### src/rtl/bsearch_guesser.sv
// Successive-approximation controller closing the loop around a magnitude comparator.
// Drives a registered guess each cycle and binary-searches on gt/lt/eq until a hit or an empty range.
module bsearch_guesser #(
    parameter int WIDTH = 4
) (
    input  logic             clk,
    input  logic             rst_n,
    input  logic             start,
    input  logic             gt,
    input  logic             lt,
    input  logic             eq,
    output logic [WIDTH-1:0] guess,
    output logic             busy,
    output logic             done,
    output logic             found,
    output logic             error,
    output logic [WIDTH-1:0] tries,
    output logic [1:0]       dbg_state
);

    typedef enum logic [1:0] {
        S_IDLE  = 2'd0,
        S_PROBE = 2'd1,
        S_DONE  = 2'd2
    } state_e;

    localparam logic [WIDTH:0]   HI_INIT    = {1'b0, {WIDTH{1'b1}}};
    localparam logic [WIDTH-1:0] GUESS_INIT = {1'b0, {(WIDTH-1){1'b1}}};
    localparam logic [WIDTH:0]   ONE_X      = {{WIDTH{1'b0}}, 1'b1};
    localparam logic [WIDTH-1:0] ONE_W      = {{(WIDTH-1){1'b0}}, 1'b1};

    // Handshake: start is honoured only in IDLE or DONE; done is a level held
    // until the next accepted start, and found/error are meaningful only with done.

    state_e           state_q, state_d;
    logic [WIDTH:0]   lo_q, lo_d, hi_q, hi_d;
    logic [WIDTH-1:0] guess_q, guess_d, tries_q, tries_d;
    logic             busy_q, busy_d, done_q, done_d;
    logic             found_q, found_d, error_q, error_d;

    logic [WIDTH:0]   guess_ext, lo_inc, hi_dec, mid_gt_sum, mid_lt_sum;
    logic             one_hot;

    always_comb begin
        guess_ext  = {1'b0, guess_q};
        lo_inc     = guess_ext + ONE_X;
        hi_dec     = guess_ext - ONE_X;
        // Sums are WIDTH+1 bits wide so lo = 2^WIDTH never wraps the midpoint.
        mid_gt_sum = lo_inc + hi_q;
        mid_lt_sum = lo_q + hi_dec;
        one_hot    = (gt & ~lt & ~eq) | (~gt & lt & ~eq) | (~gt & ~lt & eq);

        state_d = state_q;
        lo_d    = lo_q;
        hi_d    = hi_q;
        guess_d = guess_q;
        tries_d = tries_q;
        busy_d  = busy_q;
        done_d  = done_q;
        found_d = found_q;
        error_d = error_q;

        case (state_q)
            S_IDLE, S_DONE: begin
                if (start) begin
                    state_d = S_PROBE;
                    lo_d    = '0;
                    hi_d    = HI_INIT;
                    guess_d = GUESS_INIT;
                    tries_d = '0;
                    busy_d  = 1'b1;
                    done_d  = 1'b0;
                    found_d = 1'b0;
                    error_d = 1'b0;
                end
            end
            S_PROBE: begin
                tries_d = tries_q + ONE_W;
                if (!one_hot) begin
                    state_d = S_DONE;
                    busy_d  = 1'b0;
                    done_d  = 1'b1;
                    found_d = 1'b0;
                    error_d = 1'b1;
                end else if (eq) begin
                    state_d = S_DONE;
                    busy_d  = 1'b0;
                    done_d  = 1'b1;
                    found_d = 1'b1;
                end else if (gt) begin
                    lo_d = lo_inc;
                    if (lo_inc > hi_q) begin
                        state_d = S_DONE;
                        busy_d  = 1'b0;
                        done_d  = 1'b1;
                        found_d = 1'b0;
                    end else begin
                        guess_d = mid_gt_sum[WIDTH:1];
                    end
                end else begin
                    // A secret below zero cannot exist; stop rather than underflow hi.
                    if (guess_q == '0) begin
                        state_d = S_DONE;
                        busy_d  = 1'b0;
                        done_d  = 1'b1;
                        found_d = 1'b0;
                    end else begin
                        hi_d = hi_dec;
                        if (lo_q > hi_dec) begin
                            state_d = S_DONE;
                            busy_d  = 1'b0;
                            done_d  = 1'b1;
                            found_d = 1'b0;
                        end else begin
                            guess_d = mid_lt_sum[WIDTH:1];
                        end
                    end
                end
            end
            default: begin
                state_d = S_IDLE;
                busy_d  = 1'b0;
                done_d  = 1'b0;
            end
        endcase
    end

    always_ff @(posedge clk or negedge rst_n) begin
        if (!rst_n) begin
            state_q <= S_IDLE;
            lo_q    <= '0;
            hi_q    <= '0;
            guess_q <= '0;
            tries_q <= '0;
            busy_q  <= 1'b0;
            done_q  <= 1'b0;
            found_q <= 1'b0;
            error_q <= 1'b0;
        end else begin
            state_q <= state_d;
            lo_q    <= lo_d;
            hi_q    <= hi_d;
            guess_q <= guess_d;
            tries_q <= tries_d;
            busy_q  <= busy_d;
            done_q  <= done_d;
            found_q <= found_d;
            error_q <= error_d;
        end
    end

    assign guess     = guess_q;
    assign busy      = busy_q;
    assign done      = done_q;
    assign found     = found_q;
    assign error     = error_q;
    assign tries     = tries_q;
    assign dbg_state = state_q;

endmodule

### config.mk
export PLATFORM = ihp-sg13g2
export DESIGN_NAME = bsearch_guesser
export DESIGN_NICKNAME = d
export VERILOG_FILES = /design/src/rtl/bsearch_guesser.sv
export SDC_FILE = /design/constraint.sdc
export NUM_CORES = 1
export LEC_CHECK = 0
export BUFFER_PORTS_ARGS = -buffer_cell sg13g2_buf_1
export CAP_MARGIN = 30
export CORE_UTILIZATION = 59
export CTS_CLUSTER_DIAMETER = 60
export CTS_CLUSTER_SIZE = 7
export DETAILED_ROUTE_END_ITERATION = 8
export GPL_ROUTABILITY_DRIVEN = 0
export MAX_ROUTING_LAYER = Metal4
export PLACE_DENSITY = 0.81
export RECOVER_POWER = 100
export SYNTH_ARGS = -nofsm -noshare
export SYNTH_HDL_FRONTEND = slang
export SYNTH_SLANG_ARGS = --single-unit
### constraint.sdc
create_clock -name clk -period 1.5 [get_ports clk]
set_input_delay 0.075 -clock clk [delete_from_list [all_inputs] [get_ports clk]]
set_output_delay 0.075 -clock clk [all_outputs]
set_load 0.02 [all_outputs]
# After elaboration in Yosys (flattened, before gate mapping)
# Index checks and enable logic that the tools add are counted.
# W data, S select, Z words.
classes:
  n_addsub: 5
  order_cmp: 2
  eq_ne: 14
  muxes: 50
  bitwise: 11
  n_reduce_logical: 11
ops:
  columns: ["op", "n"]
  rows:
  - ["$mux W5", 9]
  - ["$mux W4", 8]
  - ["$pmux W5 S2", 2]
  - ["$mux W1", 17]
  - ["$pmux W4 S2", 2]
  - ["$mux W2", 7]
  - ["$ne A2 B2 Y1 const B", 7]
  - ["$add A5 B5 Y5", 2]
  - ["$gt A5 B5 Y1", 2]
  - ["$ne A3 B3 Y1 const B", 3]
  - ["$pmux W1 S2", 4]
  - ["$reduce_and A7 Y1", 1]
  - ["$and A1 B1 Y1", 6]
  - ["$ne A6 B6 Y1 const B", 1]
  - ["$reduce_and A3 Y1", 2]
  - ["$reduce_and A6 Y1", 1]
  - ["$add A4 B1 Y5 const B", 1]
  - ["$ne A5 B5 Y1 const B", 1]
  - ["$reduce_and A5 Y1", 1]
  - ["$sub A4 B1 Y5 const B", 1]
  - ["$add A4 B1 Y4 const B", 1]
  - ["$logic_not A4 Y1", 1]
  - ["$pmux W2 S2", 1]
  - ["$reduce_and A4 Y1", 1]
  - ["other kinds (8)", 11]
word_totals:
  register_bits: 24
  out_inout_bits: 14

# Longest topological paths before layout
# Gate-level depths: netlist of run 1.
depth:
  ltp_word: 8
  ltp_mapped: 8
  depth_no_buf: 6

# Worst setup path after synthesis of run 1
# No wires, ideal clock.
synth_timing:
  path_type: "register to register"
  from: "reg guess_q[2] (netlist: guess[2])"
  to: "reg guess_q[2] (netlist: guess[2])"
  setup_time_ns: 0.122
  arrival_ns: 1.195
  slack_ns: 0.183
  stages_incl_launch_ff: 8
  path_buffers: 2
  period_less_slack_ns: 1.317
  path_cell_list: "dfrbpq_1 > buf_4 > nand2_1 > a221oi_1 > nor3_1 > a221oi_1 > buf_2 > mux2_1"
synth_between:
  elab_chain_cells: 8
  elab_cells_between_ends: 18
synth_lines:
  columns: ["element", "line_no", "source"]
  rows:
  - ["start, declared", "37", "logic [WIDTH-1:0] guess_q, guess_d, tries_q, tries_d;"]
  - ["start signal, assigned", "143", "guess_q <= guess_d;"]
  - ["$sub A4 B1 Y5", "47", "hi_dec = guess_ext - ONE_X;"]
  - ["$add A5 B5 Y5", "50", "mid_lt_sum = lo_q + hi_dec;"]
  - ["$mux W4", "109", "if (lo_q > hi_dec) begin"]
  - ["$mux W4", "102", "if (guess_q == '0) begin"]
  - ["$mux W4", "90", "end else if (gt) begin"]
  - ["$mux W4", "85", "end else if (eq) begin"]
  - ["$mux W4", "79", "if (!one_hot) begin"]
  - ["$pmux W4 S2", "63", "case (state_q)"]
# Several ways; a longest one is shown, not always the timed one. The select of a mux whose other input is x is not followed.
# A chain may end at the register's enable or synchronous reset.

# Final worst setup path of run 1
layout_timing:
  from: "reg guess_q[1] (netlist: guess[1])"
  to: "reg guess_q[3] (netlist: guess[3])"
# The elaborated chain is that of the path after synthesis.

==> qor.yml, run 1 <==
relSlewSlack_pct: 87.4
crit_path_end_kind: "flop"
r2r_setup_slack_ns: 0.08
hold_viol_final: 0
start_kind: "flop"
htreeDepth: 2
insertion_delay_ns: 0.19
tns_ns: 0
ys_ff_latch: 22
avgSynthCellArea_um2: 14.0
cts_resized: 0
tap_cells: 0
numPortBuffers: 19
cts-buffers-inserted: 5
cp.required_ns: 1.58
core-area_um2: 4930
row_count: 18
post-place-ws_ns: 0.0388
hold_depth: 2
routed_wl_um: 6260
total_power_mw: 2.25
hold_end: "done"
dp_hpwl_um: 4980
synth_nets: 230
antenna_cells: 0
cts_hold_buffers: 0
seq_area_frac_synth_pct: 34.3
cts_tree: "done"
rr_worst_depth: 8
drv_cap: 0
grtUsagemetal4_pct: 0.212
setup_viol: 0
synth-main-ff-cell: "dfrbpq_1"
chipHeight_um: 108
dr.pass1.iters: 4
yosysTopAreaCell: "dfrbpq_1"
drv_slew: 0
grt_usage_pct: 11.0
drt_iter0_markers: 201
syn_inst: 224
ir_drop_mv: 8.56
rsz0062_at_grt: "no"
ys_types: 30
wl_per_cell_um: 23.8
nets: 269
fin_crit_sh_pct: 94.7
r2r_start: "guess[1]"
ys_warn_count: 1
overflow: 0
use_metal2_pct: 20.8
fin_worst_skew_ns: 0.00763
drc: 0
root_buffer: "buf_4"
area.growth.synth_to_final_pct: 8.78
start_util_pct: 63.7
vias: 1719
setup_slack_ns: 0.0795
grt_max_degree: 9
worst_slew_pin_slew_ns: 0.317
crit_type: "reg2reg"
hold_class: "in2reg"
grt_pass1_vias: 1705
path_max_fanout: 7
die_x_um: 108
layout-drive-gt1-share_pct: 4.94
drv_fanout: 0
clock.fmax_mhz: 704
cts_sinks: 22
antenna_found_initial: 0
use_metal3_pct: 11.8
synthDominantCellAreaShare_pct: 34.3
ioPinCount: 20
grt_pass1_wl_um: 10300
crit_arrival_ns: 1.50
worstHoldStart: "start"
syn-cell-area_um2: 3140
cts_buffer_depth: 2
top_usage_layer: "Metal2"
dieArea_um2: 11700
period_minus_slack_ns: 1.42
power.density_nw_per_um2: 658
post_cts.repair.setup_buffers: 0
p_leak_nw: 110
path_clk_slew_ns: 0.05
reg2reg_to: "guess[3]"
postRouteAntennaNets: 0
netlist_top_cells_area: "dfrbpq_1 (34%), o21ai_1 (6.6%), mux2_1 (6.4%), xnor2_1 (5.5%), nand2_1 (5.3%)"
status: "finished, final reports clean"
fillers: 250
routed_via_density: 6.54
-- layer usage --
layer	wire length (um)	vias up
Metal4	294	0
Metal2	3310	777
Metal5	0	-
Metal1	-	875
Metal3	2660	67
-- cell families after synthesis --
kind of cell	after synthesis	synth area share [%]
mux	11	6.35
compound gates	52	16.8
simple gates	100	28.6
flops	22	34.3
xor+xnor	14	6.47
buf+inv	25	7.51
-- final cells by class --
| class | count | area [um^2] | area share, % |
|---|---|---|---|
| Clock buffer | 5 | 72.6 | 2.12 |
| Timing Repair Buffer | 46 | 339 | 9.93 |
| Inverter | 11 | 59.9 | 1.75 |
| Sequential cell | 22 | 1080 | 31.5 |
| Multi-Input combinational cell | 177 | 1860 | 54.3 |
| Clock inverter | 2 | 10.9 | 0.319 |
-- Yosys cell counts, drive strengths merged, types with 5 or more instances --
cell / count
a21o: 5
a21oi: 16
a221oi: 6
and2: 8
buf: 14
dfrbpq: 22
inv: 11
mux2: 11
nand2: 23
nand2b: 11
nand3: 9
nor2: 15
nor2b: 6
nor3: 9
nor4: 5
o21ai: 23
xnor2: 12
-- layout by cell type, fill, tap and decap left out --
master,instances
and2_1,8
or2_1,1
a21oi_1,16
buf_4,5
buf_1,43
buf_2,3
nand2b_1,11
inv_1,13
nand2_1,22
and3_1,3
nor2b_2,1
or4_1,1
nor4_2,1
dfrbpq_1,22
xor2_1,2
or3_1,3
nor3_2,2
a21o_1,5
mux2_1,11
a221oi_1,6
nor4_1,4
and4_1,1
o21ai_1,23
nor3_1,7
nand4_1,2
nor2b_1,5
nand3_1,9
xnor2_1,12
a22oi_1,2
nand3b_1,3
nor2_1,15
nand2_2,1
-- stage by stage --
| stage | util [%] | area [um^2] | instances | hold slack (ns) |
|---|---|---|---|---|
| after CTS | 68.7 | 3390 | 263 | 0.0347 |
| final | 69.3 | 3420 | 263 | 0.0423 |
| after global placement | 67.0 | 3300 | 256 | 0.236 |
| after floorplan | - | 3140 | 224 | 0.156 |
| after detailed placement | 67.0 | 3300 | 256 | 0.238 |
| after global routing | 69.3 | 3420 | 263 | 0.0366 |
-- where the power goes --
part           switching [mW]  internal (mW)
registers               0.104          0.958
logic                   0.533          0.389
clock network           0.136          0.127
-- critical path, stage by stage, from the launching register on --
cell      delay, ns
dfrbpq_1       0.25
buf_1          0.15
nand3_1        0.16
a21oi_1        0.10
a221oi_1       0.10
and2_1         0.10
a221oi_1       0.12
buf_2          0.15
mux2_1         0.17
-- sequential cells by signal, summed over array words and instances (netlist names) --
signal	count
busy	1
lo_q	5
found	1
done	1
guess	4
hi_q	5
tries	4
error	1
-- how the worst max path moves through the flow --
stage,from,end
6_report,guess[1],guess[3]
5_1_grt,guess[0],guess[3]
4_1_cts,guess[1],guess[3]
3_5_place_dp,guess[1],guess[3]
3_3_place_gp,guess[1],guess[3]
2_1_floorplan,guess[2],guess[2]
(Power assumes the default switching activity.)
==> run 2, diff against run 1 <==
CORE_ASPECT_RATIO = 1.2   (was unset)
CORE_MARGIN = 24   (was unset)
==> qor.yml, run 2 (synthesized netlist as in run 1, its figures left out) <==
hold_class: "in2reg"
use_metal2_pct: 16.0  # -4.8 points
cts_sinks: 22  # unchanged
relSlewSlack_pct: 87.0  # -0.39 points
cts-buffers-inserted: 5  # unchanged
fin_crit_sh_pct: 93.8  # -0.91 points
r2r_start: "guess[1]"
post-place-ws_ns: -0.00587  # -0.0447 ns
overflow: 0  # unchanged
wl_per_cell_um: 22.7  # -4.7%
grt_pass1_vias: 1659  # -2.7%
chipHeight_um: 128  # +18%
area.growth.synth_to_final_pct: 10.2
die_x_um: 115  # +6.2%
ioPinCount: 20  # unchanged
fin_area_um2: 3460  # +1.3%
crit_type: "reg2reg"
top_usage_layer: "Metal2"
insertion_delay_ns: 0.20  # about the same
setup_viol: 0  # unchanged
postRouteAntennaNets: 0  # unchanged
grt_usage_pct: 8.60  # -2.4 points
drt_iter0_markers: 107  # -47%
antenna_cells: 0  # unchanged
core-area_um2: 5010  # +1.5%
r2r_setup_slack_ns: 0.09  # about the same
biggestRegsByFlops: "hi_q: 5 flops, lo_q: 5 flops"
fillers: 267  # +6.8%
drv_cap: 0  # unchanged
grtUsagemetal4_pct: 0  # -0.21 points
worst_slew_pin_slew_ns: 0.326  # +0.00967 ns
ir_drop_mv: 6.19  # -28%
root_buffer: "buf_4"
htreeDepth: 2  # unchanged
antenna_found_initial: 0  # unchanged
cts_hold_buffers: 0  # unchanged
grt_max_degree: 9  # unchanged
drc: 0  # unchanged
worstSetupStartpoint: "guess[1]"
setup_slack_ns: 0.0931  # +0.0136 ns
crit_path_end_kind: "flop"
row_count: 20  # +2
status: "finished, final reports clean"
numPortBuffers: 19  # unchanged
whs_ns: 0.0408  # -0.00145 ns
dr.pass1.iters: 4  # unchanged
start_util_pct: 62.7  # -0.97 points
rr_worst_depth: 8  # unchanged
dp_hpwl_um: 4730  # -4.9%
power.density_nw_per_um2: 653  # -0.72%
cp.required_ns: 1.59  # about the same
reg2reg_to: "guess[3]"
routed_wl_um: 6150  # -1.8%
crit_arrival_ns: 1.50  # about the same
use_metal3_pct: 9.54  # -2.3 points
total_power_mw: 2.26  # +0.55%
grt_pass1_wl_um: 10000  # -2.9%
nets: 277  # +3.0%
drv_slew: 0  # unchanged
hold_viol_final: 0  # unchanged
clock.fmax_mhz: 711  # +0.96%
cts_buffer_depth: 2  # unchanged
routed_via_density: 6.43  # -1.6%
layout_commonest_cell: "buf_1"
layout_common_cells: "buf_1 (49), nand2_1 (23), o21ai_1 (23)"
dieArea_um2: 14700  # +26%
p_leak_nw: 113  # +2.1%
endpoint: "guess[3]"
start_kind: "flop"
period_minus_slack_ns: 1.41  # -0.0136 ns
rsz0062_at_grt: "no"
drv_fanout: 0  # unchanged
tns_ns: 0  # unchanged
placed_area_um2: 3330  # +0.93%
fin_worst_skew_ns: 0.0121  # +0.00443 ns
tap_cells: 0  # unchanged
path_max_fanout: 7  # unchanged
layout-drive-gt1-share_pct: 4.43  # -0.51 points
vias: 1743  # +1.4%
cts_tree: "done"
path_clk_slew_ns: 0.05  # about the same
run 2: how the worst min path moves through the flow:
stage                     slack (ns)  endpoint   from  depth (start not counted)
final                           0.04      done  start                          2
after global routing            0.05      done  start                          2
after CTS                       0.03      done  start                          2
after detailed placement        0.24      done  start                          2
after global placement          0.23      done  start                          2
after floorplan                 0.16      done  start                          1
run 2: per-layer routing:
metal | routed length [um] | vias up
Metal1 | - | 891
Metal2 | 3170 | 786
Metal4 | 347 | 0
Metal5 | 0 | -
Metal3 | 2640 | 66
run 2: layout make-up:
cell class              count  area (um^2)  area share [%]
clock inverters             2         10.9           0.315
clock buffers               5         72.6            2.10
inverters                  11         59.9            1.73
multi-input cells         177         1840            53.1
flip-flops and latches     22         1080            31.1
repair buffers             54          401            11.6
run 2: power breakdown:
| part | switching (mW) | internal, mW | total (mW) |
|---|---|---|---|
| Clock | 0.141 | 0.127 | 0.268 |
| Sequential | 0.100 | 0.958 | 1.06 |
| Combinational | 0.533 | 0.400 | 0.934 |
| Total | 0.774 | 1.49 | 2.26 |
run 2: timing repair:
action / CTS / global route
cloned: 0 / 0
setup buffers: 2 / 2
resized for setup: 0 / 1
endpoints found under the setup margin: 4 / 4
pin swaps: 1 / 1
run 2: metrics by stage:
stage | instances | util [%]
after floorplan | 224 | -
after global placement | 260 | 66.6
after detailed placement | 260 | 66.6
after CTS | 269 | 68.6
after global routing | 271 | 69.1
final | 271 | 69.1
run 2: worst max-delay path: stages (launching register included):
cell      delay, ns
dfrbpq_1       0.25
buf_1          0.12
buf_1          0.11
nand2_1        0.09
a21o_1         0.15
a221oi_1       0.21
or4_1          0.14
and4_1         0.14
mux2_1         0.09
==> run 3, diff against run 2 <==
CORE_UTILIZATION = 54   (was 59)
PLACE_DENSITY = 0.78   (was 0.81)
TNS_END_PERCENT = 50   (was unset)
clock period = 1.2 ns   (was 1.5 ns; I/O delays follow)
==> qor.yml, run 3 (synthesized netlist as in run 1, its figures left out) <==
status: "complete, but fails checks"
violations: "negative setup slack"
start_util_pct: 56.8  # -5.9 points
biggestRegsByFlops: "hi_q: 5 flops, lo_q: 5 flops"
wl_per_cell_um: 22.3  # -1.9%
row_count: 21  # +5.0%
tns_ns: -0.590  # -0.590 ns
drv_slew: 0  # unchanged
layout_commonest_cell: "buf_1"
routed_wl_um: 6900  # +12%
rsz0062_at_grt: "yes"
crit_top_cell: "buf_2"
fin_crit_sh_pct: 110  # +16 points
path_clk_slew_ns: 0.05  # about the same
cpPeakStageDelay_ns: 0.24  # about the same
setup_viol: 7  # +7
worstSetupStartpoint: "guess[1]"
cts-buffers-inserted: 5  # unchanged
cp.required_ns: 1.29  # -0.30 ns
antenna_cells: 0  # unchanged
ir_drop_mv: 7.24  # +17%
dieArea_um2: 15500  # +5.5%
crit_arrival_ns: 1.40  # -0.10 ns
clock.fmax_mhz: 760  # +6.9%
cts_buffer_depth: 2  # unchanged
fin_area_um2: 3850  # +11%
hold_viol_final: 0  # unchanged
routed_via_density: 6.09  # -5.3%
power.density_nw_per_um2: 793  # +21%
slowest_stage: "dfrbpq_2"
setup_slack_ns: -0.116  # -0.209 ns
drv_fanout: 0  # unchanged
layout-drive-gt1-share_pct: 10.6  # +6.2 points
drt_iter0_markers: 190  # +78%
crit_type: "reg2reg"
rr_worst_depth: 9  # +1
worst_slew_pin_slew_ns: 0.253  # -0.0733 ns
overflow: 0  # unchanged
numPortBuffers: 19  # unchanged
vias: 1889  # +8.4%
layout_common_cells: "buf_1 (79), o21ai_1 (23), nand2_1 (21)"
total_power_mw: 3.05  # +35%
whs_ns: 0.0252  # -0.0156 ns
hold_class: "in2reg"
period_minus_slack_ns: 1.32  # -0.0913 ns
relSlewSlack_pct: 89.9  # +2.9 points
die_x_um: 118  # +2.6%
area.growth.synth_to_final_pct: 22.5
p_leak_nw: 122  # +8.4%
start_kind: "flop"
cts_sinks: 22  # unchanged
htreeDepth: 2  # unchanged
ioPinCount: 20  # unchanged
grt_pass1_wl_um: 11100  # +11%
insertion_delay_ns: 0.20  # about the same
fin_worst_skew_ns: 0.00944  # -0.00262 ns
nets: 316  # +14%
utilization_pct: 69.7  # +0.56 points
grt_max_degree: 9  # unchanged
endpoint: "found"
chipHeight_um: 132  # +2.8%
postRouteAntennaNets: 0  # unchanged
reg2reg_to: "found"
path_max_fanout: 7  # unchanged
tap_cells: 0  # unchanged
r2r_start: "guess[1]"
cts_hold_buffers: 0  # unchanged
crit_path_end_kind: "flop"
drv_cap: 0  # unchanged
root_buffer: "buf_4"
grt_pass1_vias: 1845  # +11%
drc: 0  # unchanged
placed_area_um2: 3650  # +9.6%
grt_usage_pct: 8.74  # +0.14 points
r2r_setup_slack_ns: -0.12  # -0.21 ns
antenna_found_initial: 0  # unchanged
dp_hpwl_um: 5290  # +12%
cts_tree: "done"
cp_cell_sequence: "buf_2, nor2b_2, nor4_2, a22oi_1, buf_1, or3_1, nand4_1, buf_2, mux2_1"
core-area_um2: 5520  # +10%
dr.pass1.iters: 4  # unchanged
==> run 3: cell types whose count changed in the layout (fill, tap and decap cells not counted), moves of 2 or more <==
cell,previous run,this run
buf_4,5,8
nor3_2,0,3
dfrbpq_2,0,3
nand2_1,23,21
dfrbpq_1,22,19
buf_2,5,10
buf_1,49,79
nor4_2,1,3
nand2_2,0,2
nor4_1,4,2
nor3_1,9,6
==> run 3: cell type report <==
cell class                 count  area [um^2]
fill                         285         1680
timing repair buffer          93          731
inverter                      11         61.7
clock inverter                 2         10.9
clock buffer                   5         72.6
multi-input combinational    177         1890
sequential                    22         1080
==> run 3: worst min-delay path by stage <==
stage,end,slack (ns),start,cells after the start
final,done,0.03,start,2
after global routing,done,0.02,start,2
after CTS,done,0.02,start,2
after detailed placement,done,0.22,start,2
after global placement,done,0.22,start,2
after floorplan,done,0.14,start,1
==> run 3: critical path, delay by kind of cell, from the launching register on <==
family / cells / cell delay [ns]
AND/OR/NAND/NOR: 4 / 0.38
buffers and inverters: 3 / 0.29
flip-flops: 1 / 0.24
multiplexers: 1 / 0.15
AO/OA/AOI/OAI: 1 / 0.13
==> run 3: metal layers <==
| layer | routed length (um) | vias to the layer above | GRT usage, % | share of wire [%] |
|---|---|---|---|---|
| Metal5 | 0 | - | - | 0 |
| Metal4 | 353 | 0 | 0 | 5.1 |
| Metal1 | - | 975 | - | - |
| Metal3 | 2900 | 63 | 9.36 | 42 |
| Metal2 | 3640 | 851 | 16.7 | 53 |
==> run 3: through the flow <==
stage          worst slack [ns]  cells
2_1_floorplan           -0.0370    224
3_3_place_gp            -0.0641    299
3_5_place_dp             -0.106    299
4_1_cts                 -0.0821    308
5_1_grt                  -0.206    310
6_report                 -0.116    310
==> run 3: report_power, final <==
group / internal, mW / total [mW] / switching, mW
clock: 0.159 / 0.333 / 0.174
combinational: 0.633 / 1.38 / 0.750
sequential: 1.20 / 1.34 / 0.134
total: 1.99 / 3.05 / 1.06
==> run 3: repair_timing <==
action,4_1_cts,5_1_grt
setup endpoints to repair,7,11
setup buffers,2,2
pin swaps,4,7
gates resized for setup,7,6
